==> config.mk <==
export PLATFORM = asap7
export DESIGN_NAME = bytebeat_mixer_pwm_flat
export DESIGN_NICKNAME = d
export VERILOG_FILES = /design/src/rtl/bytebeat_mixer_pwm_if.sv /design/src/rtl/bytebeat_mixer_pwm.sv /design/src/flat_wrapper.sv
export SDC_FILE = /design/constraint.sdc
export NUM_CORES = 1
export LEC_CHECK = 0
export BUFFER_PORTS_ARGS = -buffer_cell BUFx2_ASAP7_75t_R
export CORE_MARGIN = 1.2
export CORE_UTILIZATION = 38
export CORNER = WC
export DETAILED_ROUTE_END_ITERATION = 16
export GPL_TIMING_DRIVEN = 0
export PLACE_DENSITY = 0.6
export SYNTH_ARGS = -nofsm -noshare
export SYNTH_HDL_FRONTEND = slang
export SYNTH_SLANG_ARGS = --single-unit
==> constraint.sdc <==
# times in ps, capacitances in fF
create_clock -name clk -period 1860 [get_ports clk]
set_input_delay 372 -clock clk [delete_from_list [all_inputs] [get_ports clk]]
set_output_delay 372 -clock clk [all_outputs]
set_load 1 [all_outputs]
==> src/rtl/bytebeat_mixer_pwm_if.sv <==
// Channel-side PCM bus for the bytebeat mixer: per-channel samples, valid,
// ready and mix-enable, grouped so the generator array binds in one port.
interface bytebeat_mixer_pwm_if #(
    parameter int NUM_CH   = 8,
    parameter int SAMPLE_W = 8
);
    logic [NUM_CH*SAMPLE_W-1:0] ch_pcm;
    logic [NUM_CH-1:0]          ch_vld;
    logic [NUM_CH-1:0]          ch_rdy;
    logic [NUM_CH-1:0]          ch_en;

    modport master (output ch_pcm, output ch_vld, output ch_en, input ch_rdy);
    modport slave  (input ch_pcm, input ch_vld, input ch_en, output ch_rdy);
endinterface

==> src/rtl/bytebeat_mixer_pwm.sv <==
// N-channel PCM mixer with a single PWM DAC output.
// Each channel owns a one-deep hold buffer that is promoted to its play
// register on the sample tick; the enabled play registers are summed, scaled
// (average or saturate) and fed to a PWM whose duty only reloads at wrap.

// One input channel: hold buffer, full flag and sample-and-hold play register.
module bytebeat_mixer_pwm_lane #(
    parameter int SAMPLE_W = 8
) (
    input  logic                clk,
    input  logic                reset,
    input  logic [SAMPLE_W-1:0] pcm,
    input  logic                vld,
    input  logic                tick,
    output logic                full,
    output logic [SAMPLE_W-1:0] play
);
    logic [SAMPLE_W-1:0] hold;

    // Tick drains a full buffer into play; otherwise an empty buffer accepts.
    always_ff @(posedge clk) begin
        if (reset) begin
            hold <= '0;
            full <= 1'b0;
            play <= '0;
        end else if (tick && full) begin
            play <= hold;
            full <= 1'b0;
        end else if (vld && !full) begin
            hold <= pcm;
            full <= 1'b1;
        end
    end
endmodule

module bytebeat_mixer_pwm #(
    parameter int NUM_CH   = 8,
    parameter int SAMPLE_W = 8,
    parameter int PWM_W    = 8,
    parameter int RATE_DIV = 3125
) (
    input  logic                  clk,
    input  logic                  reset,
    bytebeat_mixer_pwm_if.slave   ch,
    input  logic                  mix_mode,
    input  logic                  underrun_clr,
    output logic                  sample_tick,
    output logic [PWM_W-1:0]      mix_out,
    output logic                  underrun,
    output logic                  pwm_out
);
    localparam int SUM_W  = SAMPLE_W + $clog2(NUM_CH);
    localparam int CNT_W  = $clog2(RATE_DIV);
    localparam int STAGES = 1;
    localparam logic [SUM_W-1:0] PWM_MAX   = SUM_W'((2 ** PWM_W) - 1);
    localparam logic [CNT_W-1:0] TICK_LAST = CNT_W'(RATE_DIV - 1);

    logic [CNT_W-1:0]                 tick_cnt;
    logic [NUM_CH-1:0]                full;
    logic [NUM_CH-1:0][SAMPLE_W-1:0]  play;
    logic [SUM_W-1:0]                 sum_nxt;
    logic [SUM_W-1:0]                 sum_q;
    logic [STAGES:0]                  vld_pipe;
    logic [PWM_W-1:0]                 pwm_cnt;
    logic [PWM_W-1:0]                 duty;

    assign sample_tick = !reset && (tick_cnt == TICK_LAST);
    assign ch.ch_rdy   = ~full & {NUM_CH{~reset}};

    // Sample-period divider: counts 0..RATE_DIV-1 and wraps on the tick.
    always_ff @(posedge clk) begin
        if (reset || sample_tick) tick_cnt <= '0;
        else                      tick_cnt <= tick_cnt + 1'b1;
    end

    for (genvar g = 0; g < NUM_CH; g++) begin : g_lane
        bytebeat_mixer_pwm_lane #(.SAMPLE_W(SAMPLE_W)) u_lane (
            .clk   (clk),
            .reset (reset),
            .pcm   (ch.ch_pcm[g*SAMPLE_W +: SAMPLE_W]),
            .vld   (ch.ch_vld[g]),
            .tick  (sample_tick),
            .full  (full[g]),
            .play  (play[g])
        );
    end

    // Full-width sum of the enabled play registers; cannot overflow SUM_W.
    always_comb begin
        sum_nxt = '0;
        for (int i = 0; i < NUM_CH; i++)
            if (ch.ch_en[i]) sum_nxt = sum_nxt + SUM_W'(play[i]);
    end

    // Tick marker shifts down the two mix stages (sum, then scale).
    always_ff @(posedge clk) begin
        if (reset) vld_pipe <= '0;
        else       vld_pipe <= {vld_pipe[STAGES-1:0], sample_tick};
    end

    // Stage 1 captures the sum once play has settled; stage 2 scales it.
    always_ff @(posedge clk) begin
        if (reset) begin
            sum_q   <= '0;
            mix_out <= '0;
        end else begin
            if (vld_pipe[0]) sum_q <= sum_nxt;
            if (vld_pipe[1]) begin
                if (mix_mode) mix_out <= (sum_q > PWM_MAX) ? '1 : sum_q[PWM_W-1:0];
                else          mix_out <= sum_q[SUM_W-1 -: PWM_W];
            end
        end
    end

    // Sticky starvation flag; a new starvation outranks a clear.
    always_ff @(posedge clk) begin
        if (reset)                                       underrun <= 1'b0;
        else if (sample_tick && |(ch.ch_en & ~full))     underrun <= 1'b1;
        else if (underrun_clr)                           underrun <= 1'b0;
    end

    // PWM: duty reloads only as the counter wraps so no period is truncated.
    always_ff @(posedge clk) begin
        if (reset) begin
            pwm_cnt <= '0;
            duty    <= '0;
            pwm_out <= 1'b0;
        end else begin
            pwm_cnt <= pwm_cnt + 1'b1;
            if (pwm_cnt == '1) duty <= mix_out;
            pwm_out <= (pwm_cnt < duty);
        end
    end
endmodule

==> src/flat_wrapper.sv <==
// flat-port wrapper written by rule: the top's interface ports become plain ports
module bytebeat_mixer_pwm_flat 
#(
    parameter int NUM_CH   = 8,
    parameter int SAMPLE_W = 8,
    parameter int PWM_W    = 8,
    parameter int RATE_DIV = 3125
)
  (clk, reset, mix_mode, underrun_clr, sample_tick, mix_out, underrun, pwm_out, ch_ch_pcm, ch_ch_vld, ch_ch_en, ch_ch_rdy);
  bytebeat_mixer_pwm_if #(.NUM_CH(NUM_CH), .SAMPLE_W(SAMPLE_W)) ch_i ();
  input  logic clk;
  input  logic reset;
  input  logic mix_mode;
  input  logic underrun_clr;
  output logic sample_tick;
  output logic [PWM_W-1:0] mix_out;
  output logic underrun;
  output logic pwm_out;
  input wire logic [$bits(ch_i.ch_pcm)-1:0] ch_ch_pcm;
  input wire logic [$bits(ch_i.ch_vld)-1:0] ch_ch_vld;
  input wire logic [$bits(ch_i.ch_en)-1:0] ch_ch_en;
  output wire logic [$bits(ch_i.ch_rdy)-1:0] ch_ch_rdy;
  assign ch_i.ch_pcm = ch_ch_pcm;
  assign ch_i.ch_vld = ch_ch_vld;
  assign ch_i.ch_en = ch_ch_en;
  assign ch_ch_rdy = ch_i.ch_rdy;
  bytebeat_mixer_pwm #(.NUM_CH(NUM_CH), .SAMPLE_W(SAMPLE_W), .PWM_W(PWM_W), .RATE_DIV(RATE_DIV)) u_core (.clk(clk), .reset(reset), .ch(ch_i), .mix_mode(mix_mode), .underrun_clr(underrun_clr), .sample_tick(sample_tick), .mix_out(mix_out), .underrun(underrun), .pwm_out(pwm_out));
endmodule
==> flow_metrics.py, run 1 <==
metrics = {
    "sta": {
        "fmax_ghz": 0.546,
        "slew_headroom_pct": 61.5,
        "setup_viol": 0,
        "finalHoldViolCount": 0,
        "finalCriticalPeriod_ps": 1832,
        "hold_slack_ps": 89.4,
        "fin_crit_sh_pct": 98.5,
        "worst_slew_pin_slew_ps": 123,
        "drv_slew": 0,
        "skew_ps": 10.0,
        "timing.final.ws_setup_ps": 27.9,
        "rsz0062_at_grt": "yes",
        "tns_ps": 0,
    },
    "clock_network": {
        "clk_latency_ps": 131,
        "cts_root_buf": "BUFx4",
        "cts.clk_slew.worst_paths_ps": 29,
        "numCtsBuffers": 17,
        "clockBufferDepth": 2,
        "clock-sinks": 187,
        "cts_tree": "done",
        "cts_max_level": 4,
        "postCtsHoldBufs": 0,
    },
    "critical_path": {
        "timing.rr.start": "u_core.g_lane[0].u_lane.play[0]$_SDFFE_PP0P_",
        "timing.rr.end": "u_core.sum_q[8]$_SDFFE_PP0P_",
        "crit_path_top_delay_cell": "FAx1",
        "start_kind": "input port",
        "crit_path_end_kind": "flop",
        "r2r_cells": 36,
        "crit_fanout": 4,
        "worstSetupPathType": "in -> reg",
        "cpPeakStageDelay_ps": 101,
        "endpoint": "u_core.sum_q[8]$_SDFFE_PP0P_",
        "setup.worst_path.start": "ch_ch_en[0]",
        "reg2reg_slack_ps": 198,
        "worstPathRequired_ps": 1958,
        "crit_path_frequent_cell": "FAx1",
        "crit_arrival_ps": 1930,
    },
    "layout": {
        "nFillCells": 2027,
        "drive_gt1_share_pct": 48.3,
        "area_growth_pct": 13.8,
        "layout.cells.non_filler": 1530,
        "nets": 1504,
        "antenna_cells": 0,
    },
    "placement": {
        "place.gp.congestion": 0.556,
        "placed_cells": 1469,
        "portBuffers": 102,
        "dpl_worst_slack_ps": -152,
        "place_hpwl_um": 2350,
    },
    "grt": {
        "globalRouteOverflowTotal": 0,
        "grt_use_total_pct": 7.36,
        "grt_pass1_vias": 9460,
        "grt_pass1_wl_um": 4760,
        "grt_max_degree": 18,
    },
    "synth": {
        "synth.distinct_cells": 39,
        "synth_top_area_share_pct": 35.5,
        "ys_async_sr_fraction_pct": 0,
        "yosysMostFrequentCell": "DFFHQNx1",
        "synth_area_um2": 154,
        "ys_seq_area_share_pct": 35.5,
        "syn_inst": 1221,
        "ys_warn_count": 1,
        "synth_nets": 1354,
        "synth-main-ff-cell": "DFFHQNx1",
        "synth_area_per_cell_um2": 0.126,
        "netlist_top_cells_count": "DFFHQNx1 (187), BUFx2 (181), NAND2x1 (180)",
        "yosys-top-cells-area": "DFFHQNx1 (36%), OA211x2 (12%), NAND2x1 (10%), BUFx2 (8.6%), FAx1 (6.5%)",
        "yosysTopAreaCell": "DFFHQNx1",
        "synth_seq_cells": 187,
    },
    "outcome": {
        "status": "completed",
    },
    "run": {
        "cap_viol_max_count": 0,
    },
    "routing": {
        "drt-wirelength-per-cell_um": 1.99,
        "dr_wl_m3_um": 1510,
        "vias": 10076,
        "final_antenna_net_count": 0,
        "route.detailed.drc": 0,
        "wl_m4_um": 177,
        "wl_m2_um": 1270,
        "dr.pass1.iters": 4,
        "drt_iter0_markers": 245,
        "postRouteWirelength_um": 3050,
        "vias_per_cell": 6.59,
    },
    "die": {
        "die_width_um": 22.5,
        "start_util_pct": 38.9,
        "ios": 103,
        "fp.dieArea_um2": 506,
        "core_um2": 395,
        "std_cell_rows": 73,
        "fp.dieH_um": 22.5,
    },
    "worst_hold_path": {
        "worst_hold_path_type": "reg -> reg",
        "hold_path_depth": 1,
    },
    "pwr": {
        "leakagePower_uw": 2.36,
        "powerDensity_mw_per_mm2": 1220,
        "vdd_drop_max_uv": 690,
    },
}
==> cell type report <==
| type | instances | area, um2 | share of cell area, % |
|---|---|---|---|
| inverters | 152 | 6.75 | 3.87 |
| clock buffers | 22 | 4.87 | 2.79 |
| multi-input cells | 672 | 76.0 | 43.5 |
| repair buffers | 134 | 10.0 | 5.74 |
| plain buffers | 207 | 16.3 | 9.32 |
| flip-flops and latches | 187 | 54.5 | 31.2 |
| well taps | 146 | 4.26 | 2.44 |
| clock inverters | 10 | 1.92 | 1.10 |
==> timing repair <==
item / in CTS / in global routing
endpoints found under the setup margin: 2 / 5
pin swaps: 18 / 48
setup buffers: 10 / 22
resized for setup: 5 / 10
==> state kept, by name (all words and copies together), names as in the netlist, 2 cells and up <==
signal,cells
u_core.g_lane.u_lane.hold,64
u_core.g_lane.u_lane.play,64
u_core.tick_cnt,12
u_core.sum_q,11
u_core.duty,8
u_core.g_lane.u_lane.full,8
u_core.mix_out,8
u_core.pwm_cnt,8
u_core.vld_pipe,2
==> cells by family (layout without fill, tap and decap cells) <==
logic type,count (synthesis),in the layout,share of synthesized area (%)
AO/OA/AOI/OAI,265,265,20.8
adder cells (fa/ha/maj),54,54,6.94
AND/OR/NAND/NOR,332,332,19.4
flip-flops,187,187,35.5
buffers and inverters,362,525,15.1
XOR/XNOR,21,21,2.21
==> layout by cell type, fill, tap and decap left out, types with 3 or more instances in the layout <==
master | netlist | routed
AO211x2 | 6 | 6
NOR2x1 | 24 | 24
CKINVDCx6p67 | 0 | 3
OA211x2 | 159 | 159
XOR2x2 | 5 | 5
BUFx3 | 15 | 19
AND2x2 | 35 | 33
AO21x1 | 18 | 18
INVx2 | 1 | 3
AND4x1 | 3 | 3
XNOR2x2 | 14 | 14
BUFx10 | 0 | 16
OR4x1 | 11 | 11
INVx1 | 150 | 147
OR2x2 | 24 | 24
INVx3 | 1 | 5
DFFHQNx1 | 187 | 187
AOI211x1 | 6 | 6
OA21x2 | 24 | 24
AO221x1 | 12 | 12
OAI21x1 | 20 | 20
NOR2x2 | 8 | 8
BUFx24 | 0 | 3
MAJx2 | 5 | 5
OR3x1 | 20 | 20
AND3x1 | 23 | 23
NAND2x1 | 180 | 179
BUFx6f | 12 | 13
BUFx2 | 181 | 308
FAx1 | 49 | 49
AO22x1 | 10 | 8
==> critical path: cells and delay by family <==
kind            cells  cell delay [ps]
compound gates      6              211
xor+xnor            1               40
simple gates        8              278
buf+inv            10              276
fa+ha+maj          13              747
==> layer usage <==
layer	vias up	part of all wire, %	GRT usage (%)
M1	4075	-	-
M2	5570	42	16.7
M3	352	50	15.0
M4	79	5.8	2.09
M5	0	3.1	1.97
M6	0	0	0
M7	-	0	0
==> how the worst min path moves through the flow <==
stage | startpoint | endpoint
final | u_core.mix_out[6]$_SDFFE_PP0P_ | u_core.mix_out[6]$_SDFFE_PP0P_
after global routing | u_core.mix_out[6]$_SDFFE_PP0P_ | u_core.mix_out[6]$_SDFFE_PP0P_
after CTS | u_core.mix_out[6]$_SDFFE_PP0P_ | u_core.mix_out[6]$_SDFFE_PP0P_
after detailed placement | u_core.mix_out[6]$_SDFFE_PP0P_ | u_core.mix_out[6]$_SDFFE_PP0P_
after global placement | u_core.mix_out[6]$_SDFFE_PP0P_ | u_core.mix_out[6]$_SDFFE_PP0P_
after floorplan | u_core.mix_out[5]$_SDFFE_PP0P_ | u_core.mix_out[5]$_SDFFE_PP0P_
==> stage by stage <==
step,utilization (%),area (um2),power (uW)
final,44.2,175,213
after global routing,44.2,175,219
after CTS,43.8,173,214
after detailed placement,41.8,165,130
after global placement,41.8,165,130
after floorplan,-,154,124
==> where the power goes <==
group	switching (uW)	internal [uW]	total, uW
logic	11.7	13.7	27.2
clock network	38.3	46.5	84.8
registers	3.14	97.3	101
total	53.1	157	213
Note: power is estimated with default switching activity, not from simulation.
==> run 2, diff against run 1 <==
--- a/config.mk
+++ b/config.mk
@@ -7,11 +7,11 @@
 export LEC_CHECK = 0
 export BUFFER_PORTS_ARGS = -buffer_cell BUFx2_ASAP7_75t_R
 export CORE_MARGIN = 1.2
-export CORE_UTILIZATION = 38
+export CORE_UTILIZATION = 33
 export CORNER = WC
 export DETAILED_ROUTE_END_ITERATION = 16
 export GPL_TIMING_DRIVEN = 0
-export PLACE_DENSITY = 0.6
+export PLACE_DENSITY = 0.54
 export SYNTH_ARGS = -nofsm -noshare
 export SYNTH_HDL_FRONTEND = slang
 export SYNTH_SLANG_ARGS = --single-unit
==> run 2 against run 1 <==
  * Clock power up 16%
  * Combinational power is essentially flat
  * Worst setup slack improved by 17 ps
  * Clock-buffer cell count is the same
  * Hold slack got worse by 0.94 ps
  * First-iteration DRC count grew 1.6%
  * Clock skew is 0.34 ps lower
  * Critical path type unchanged
  * Via count grew 0.48%
  * Final cell count is 0.52% higher
  * Largest cell class unchanged
  * Critical path depth down 2
  * Routed wire length grew 6.2%
==> flow_metrics.py, run 2 (synthesis gave the netlist of run 1 again) <==
metrics = {
    "critical_path": {
        "crit_arrival_ps": 1918,
        "worstSetupPathType": "in -> reg",
        "crit_fanout": 5,
        "worstPathRequired_ps": 1962,
        "start_kind": "input port",
        "crit_path_frequent_cell": "FAx1",
        "crit_buf_inv": 8,
        "crit_family": "adder cells",
        "cpPeakStageDelay_ps": 94,
        "crit_path_top_delay_cell": "FAx1",
        "crit_path_end_kind": "flop",
        "reg2reg_slack_ps": 228,
    },
    "routing": {
        "drt_iter0_markers": 249,
        "route.detailed.drc": 0,
        "vias": 10124,
        "drt-wirelength-per-cell_um": 2.11,
        "final_antenna_net_count": 0,
        "vias_per_cell": 6.58,
        "postRouteWirelength_um": 3240,
        "dr.pass1.iters": 4,
    },
    "grt": {
        "grt_pass1_wl_um": 5010,
        "grt_max_degree": 17,
        "grt_pass1_vias": 9560,
        "globalRouteOverflowTotal": 0,
        "grt_use_total_pct": 6.92,
    },
    "clock_network": {
        "cts.clk_slew.worst_paths_ps": 22,
        "cts_root_buf": "BUFx8",
        "postCtsHoldBufs": 0,
        "clock-sinks": 187,
        "cts_tree": "done",
        "numCtsBuffers": 17,
        "clockBufferDepth": 2,
        "clk_latency_ps": 121,
        "cts_max_level": 4,
    },
    "outcome": {
        "status": "completed",
    },
    "die": {
        "start_util_pct": 33.5,
        "ios": 103,
        "fp.dieArea_um2": 574,
        "fp.dieH_um": 24.0,
        "die_width_um": 24.0,
        "std_cell_rows": 79,
        "core_um2": 458,
    },
    "sta": {
        "worst_slew_pin_slew_ps": 129,
        "setup_viol": 0,
        "finalCriticalPeriod_ps": 1815,
        "fmax_ghz": 0.551,
        "fin_crit_sh_pct": 97.6,
        "timing.final.ws_setup_ps": 44.5,
        "tns_ps": 0,
        "rsz0062_at_grt": "yes",
        "finalHoldViolCount": 0,
        "skew_ps": 9.68,
        "slew_headroom_pct": 59.6,
        "drv_slew": 0,
    },
    "layout": {
        "multi_input_area_um2": 76.0,
        "nFillCells": 2276,
        "nets": 1500,
        "layout_commonest_cell": "BUFx2",
        "area_growth_pct": 14.2,
        "final_cell_mix": "BUFx2 (307), DFFHQNx1 (187), NAND2x1 (179)",
        "antenna_cells": 0,
        "seqCellArea_um2": 54.5,
        "drive_gt1_share_pct": 48.5,
        "reg.largest.list": "u_core.g_lane.u_lane.hold: 64 flops, u_core.g_lane.u_lane.play: 64 flops, u_core.tick_cnt: 12 flops",
    },
    "pwr": {
        "powerDensity_mw_per_mm2": 1290,
        "leakagePower_uw": 2.39,
        "vdd_drop_max_uv": 640,
    },
    "placement": {
        "place.gp.congestion": 0.548,
        "portBuffers": 102,
        "dpl_worst_slack_ps": -160,
        "place_hpwl_um": 2480,
    },
    "run": {
        "cap_viol_max_count": 0,
    },
    "worst_hold_path": {
        "worst_hold_path_type": "reg -> reg",
    },
}
-- run 2: cell types whose count changed in the layout (fill, tap and decap cells not counted), moves of 2 or more --
cell and change:
INVx5 +3, CKINVDCx6p67 -2, INVx1 -4, BUFx10 -12, BUFx6f -3, BUFx16f +16, BUFx24 -3, INVx2 +4
-- run 2: worst paths after layout --
| path | startpoint | endpoint | cells after the start |
|---|---|---|---|
| max | ch_ch_en[0] | u_core.sum_q[10]$_SDFFE_PP0P_ | 36 |
| min | u_core.mix_out[6]$_SDFFE_PP0P_ | u_core.mix_out[6]$_SDFFE_PP0P_ | 1 |
| max reg2reg | u_core.g_lane[0].u_lane.play[0]$_SDFFE_PP0P_ | u_core.sum_q[10]$_SDFFE_PP0P_ | 34 |
| min reg2reg | u_core.mix_out[6]$_SDFFE_PP0P_ | u_core.mix_out[6]$_SDFFE_PP0P_ | 1 |
-- run 2: area by class of cell --
cell class | count | area share (%)
Buffer | 204 | 9.04
Clock buffer | 22 | 3.53
Multi-Input combinational cell | 672 | 43.4
Timing Repair Buffer | 133 | 5.78
Sequential cell | 187 | 31.1
Tap cell | 158 | 2.63
Inverter | 152 | 3.88
Clock inverter | 10 | 0.665
-- run 2: per-stage QoR --
step | std cells | hold slack (ps) | util (%) | power [uW] | area [um2]
after floorplan | 1221 | 84.3 | - | 124 | 154
after global placement | 1481 | 89.1 | 36.1 | 131 | 166
after detailed placement | 1481 | 89.2 | 36.1 | 131 | 166
after CTS | 1530 | 90.7 | 38.0 | 229 | 174
after global routing | 1538 | 93.6 | 38.2 | 234 | 175
final | 1538 | 88.5 | 38.2 | 227 | 175
-- run 2: per-layer routing --
| metal | vias to the layer above | GRT usage [%] | wire, um |
|---|---|---|---|
| M1 | 4065 | - | - |
| M2 | 5624 | 15.1 | 1310 |
| M3 | 342 | 13.6 | 1590 |
| M4 | 93 | 2.34 | 190 |
| M5 | 0 | 2.83 | 150 |
| M6 | 0 | 0 | 0 |
| M7 | - | 0 | 0 |
-- run 2: power breakdown --
group | internal (uW) | switching, uW | leakage (uW)
clock network | 58.1 | 40.3 | 0.150
registers | 97.7 | 3.16 | 0.493
logic | 13.5 | 11.7 | 1.75
total | 169 | 55.2 | 2.39
-- run 2: worst register-to-register path, delay by kind of cell (launching register included) --
family	cells	stage delay, ps
adder cells (fa/ha/maj)	14	792
AO/OA/AOI/OAI	6	240
flip-flops	1	97
AND/OR/NAND/NOR	8	330
buffers and inverters	6	165
-- run 2: what timing repair did --
| item | 4_1_cts | 5_1_grt |
|---|---|---|
| setup buffers | 20 | 11 |
| pin swaps | 49 | 46 |
| resized for setup | 11 | 13 |
| endpoints found under the setup margin | 4 | 5 |
==> run 3, diff against run 2 <==
--- a/config.mk
+++ b/config.mk
@@ -5,7 +5,9 @@
 export SDC_FILE = /design/constraint.sdc
 export NUM_CORES = 1
 export LEC_CHECK = 0
+export ABC_AREA = 1
 export BUFFER_PORTS_ARGS = -buffer_cell BUFx2_ASAP7_75t_R
+export CAP_MARGIN = 10
 export CORE_MARGIN = 1.2
 export CORE_UTILIZATION = 33
 export CORNER = WC
==> run 3 against run 2 <==
  * Hold slack lost 13 ps
  * Critical path type unchanged
  * Die area shrank 3.2%
  * Utilization shrank 0.12 points
  * Non-clock buffer count shrank 76
  * Sequential power is essentially flat
  * Global-route usage grew 0.061 points
  * Total power shrank 8.6%
  * Maximum frequency grew 0.44%
==> flow_metrics.py, run 3 <==
metrics = {
    "critical_path": {
        "worstSetupPathType": "in -> reg",
        "worstPathRequired_ps": 1963,
        "crit_path_top_delay_cell": "FAx1",
        "crit_arrival_ps": 1910,
        "setup.worst_path.start": "ch_ch_en[0]",
        "crit_path_frequent_cell": "FAx1",
        "endpoint": "u_core.sum_q[9]$_SDFFE_PP0P_",
        "reg2reg_slack_ps": 228,
        "crit_fanout": 5,
        "r2r_cells": 41,
        "timing.rr.start": "u_core.g_lane[0].u_lane.play[0]$_SDFFE_PP0P_",
        "crit_path_end_kind": "flop",
        "cpPeakStageDelay_ps": 89,
        "timing.rr.end": "u_core.sum_q[9]$_SDFFE_PP0P_",
        "start_kind": "input port",
    },
    "layout": {
        "nFillCells": 2256,
        "reg.largest.list": "u_core.g_lane.u_lane.hold: 64 flops, u_core.g_lane.u_lane.play: 64 flops, u_core.tick_cnt: 12 flops",
        "layout_commonest_cell": "BUFx2",
        "area_growth_pct": 13.0,
        "antenna_cells": 0,
        "final_cell_mix": "BUFx2 (253), DFFHQNx1 (187), INVx1 (155)",
        "drive_gt1_share_pct": 33.9,
        "layout.cells.non_filler": 1495,
        "nets": 1461,
    },
    "clock_network": {
        "clk_latency_ps": 135,
        "postCtsHoldBufs": 0,
        "cts_tree": "done",
        "cts_root_buf": "BUFx4",
        "numCtsBuffers": 17,
        "clockBufferDepth": 2,
        "cts.clk_slew.worst_paths_ps": 26,
        "clock-sinks": 187,
        "cts_max_level": 4,
    },
    "synth": {
        "ys_seq_area_share_pct": 36.8,
        "netlist_top_cells_count": "DFFHQNx1 (187), INVx1 (165), BUFx2 (131)",
        "synth_area_per_cell_um2": 0.124,
        "ys_warn_count": 1,
        "syn_inst": 1189,
        "ys_async_sr_fraction_pct": 0,
        "yosysMostFrequentCell": "DFFHQNx1",
        "synth_nets": 1322,
        "yosys-top-cells-area": "DFFHQNx1 (37%), NAND2x1 (7.7%), AOI21x1 (7.6%), OA211x2 (6.9%), FAx1 (6.8%)",
        "synth_top_area_share_pct": 36.8,
        "synth-main-ff-cell": "DFFHQNx1",
        "synth_seq_cells": 187,
        "yosysTopAreaCell": "DFFHQNx1",
        "synth.distinct_cells": 39,
        "synth_area_um2": 148,
    },
    "placement": {
        "placed_cells": 1442,
        "portBuffers": 99,
        "place_hpwl_um": 2460,
        "place.gp.congestion": 0.540,
    },
    "worst_hold_path": {
        "worst_hold_path_type": "reg -> reg",
        "hold_path_depth": 1,
    },
    "die": {
        "core_um2": 439,
        "fp.dieH_um": 23.6,
        "die_width_um": 23.6,
        "std_cell_rows": 77,
        "fp.dieArea_um2": 556,
        "start_util_pct": 33.7,
        "ios": 103,
    },
    "pwr": {
        "vdd_drop_max_uv": 714,
        "leakagePower_uw": 2.07,
        "powerDensity_mw_per_mm2": 1240,
    },
    "sta": {
        "skew_ps": 8.91,
        "slew_headroom_pct": 47.2,
        "finalCriticalPeriod_ps": 1808,
        "drv_slew": 0,
        "finalHoldViolCount": 0,
        "setup_viol": 0,
        "fmax_ghz": 0.553,
        "worst_slew_pin_slew_ps": 169,
        "fin_crit_sh_pct": 97.2,
        "tns_ps": 0,
        "rsz0062_at_grt": "yes",
    },
    "grt": {
        "grt_pass1_vias": 9157,
        "grt_use_total_pct": 6.98,
        "globalRouteOverflowTotal": 0,
        "grt_max_degree": 17,
        "grt_pass1_wl_um": 4860,
    },
    "routing": {
        "vias": 9792,
        "route.detailed.drc": 0,
        "postRouteWirelength_um": 3110,
        "dr_wl_m3_um": 1470,
        "final_antenna_net_count": 0,
        "dr.pass1.iters": 3,
        "drt_iter0_markers": 208,
        "wl_m4_um": 211,
        "wl_m2_um": 1350,
        "vias_per_cell": 6.55,
        "drt-wirelength-per-cell_um": 2.08,
    },
    "run": {
        "cap_viol_max_count": 0,
    },
    "outcome": {
        "status": "completed",
    },
}
-- run 3: changes by cell type after synthesis, sizes merged, moves of 22 or more --
cell   previous run  this run
NAND2           181       130
OR2              24         2
OA211           159        88
NOR2             32        69
OAI21            20        47
AOI21             2        97
BUF             210       141
AO21             20        92
-- run 3: how the worst min path moves through the flow --
| stage | from | endpoint | slack [ps] |
|---|---|---|---|
| after detailed placement | u_core.g_lane[1].u_lane.hold[4]$_SDFFE_PP0P_ | u_core.g_lane[1].u_lane.play[4]$_SDFFE_PP0P_ | 81 |
| after global routing | u_core.g_lane[1].u_lane.hold[5]$_SDFFE_PP0P_ | u_core.g_lane[1].u_lane.play[5]$_SDFFE_PP0P_ | 81 |
| after global placement | u_core.g_lane[1].u_lane.hold[4]$_SDFFE_PP0P_ | u_core.g_lane[1].u_lane.play[4]$_SDFFE_PP0P_ | 81 |
| after CTS | u_core.g_lane[2].u_lane.hold[7]$_SDFFE_PP0P_ | u_core.g_lane[2].u_lane.play[7]$_SDFFE_PP0P_ | 76 |
| final | u_core.g_lane[0].u_lane.hold[6]$_SDFFE_PP0P_ | u_core.g_lane[0].u_lane.play[6]$_SDFFE_PP0P_ | 76 |
| after floorplan | u_core.g_lane[7].u_lane.hold[2]$_SDFFE_PP0P_ | u_core.g_lane[7].u_lane.play[2]$_SDFFE_PP0P_ | 79 |
-- run 3: repair_timing --
action	in CTS	in global routing
setup buffers	0	24
gates resized for setup	0	11
setup endpoints to repair	0	4
-- run 3: per-layer routing --
metal / part of all wire (%) / track usage (%)
M2: 43 / 16.8
M3: 47 / 13.1
M4: 6.8 / 2.37
M5: 2.6 / 1.91
M6: 0 / 0
M7: 0 / 0
-- run 3: cell families after synthesis --
kind of cell	synth area share (%)
fa+ha+maj	6.85
flops	36.8
xor+xnor	0.542
simple gates	17.3
compound gates	25.9
buf+inv	12.6
-- run 3: per-stage QoR --
step                      setup slack, ps  hold slack (ps)  utilization (%)  area (um2)  power [uW]
after global placement               -121             80.7             36.4         160         133
after global routing                -23.6             80.7             38.1         167         214
after detailed placement             -128             81.1             36.4         160         133
final                                52.5             75.5             38.1         167         207
after CTS                            12.8             76.3             37.7         166         209
after floorplan                     -22.4             79.0                -         148         127
-- run 3: power breakdown --
group,internal (uW),total [uW],switching [uW]
clock,40.7,77.0,36.1
combinational,14.2,29.7,14.0
sequential,97.3,101,2.80
-- run 3: final cells by class --
type,count,area [um2],area share (%)
tap,154,4.49,2.68
buffer,138,10.6,6.33
multi-input combinational,690,75.1,44.9
clock buffer,23,4.43,2.65
sequential,187,54.5,32.6
clock inverter,9,1.30,0.776
inverter,171,7.90,4.72
timing repair buffer,123,8.98,5.37
-- run 3: critical path, delay by kind of cell --
kind	cells	cell delay, ps
buffers and inverters	13	313
AND/OR/NAND/NOR	10	319
AO/OA/AOI/OAI	7	224
adder cells (fa/ha/maj)	13	677
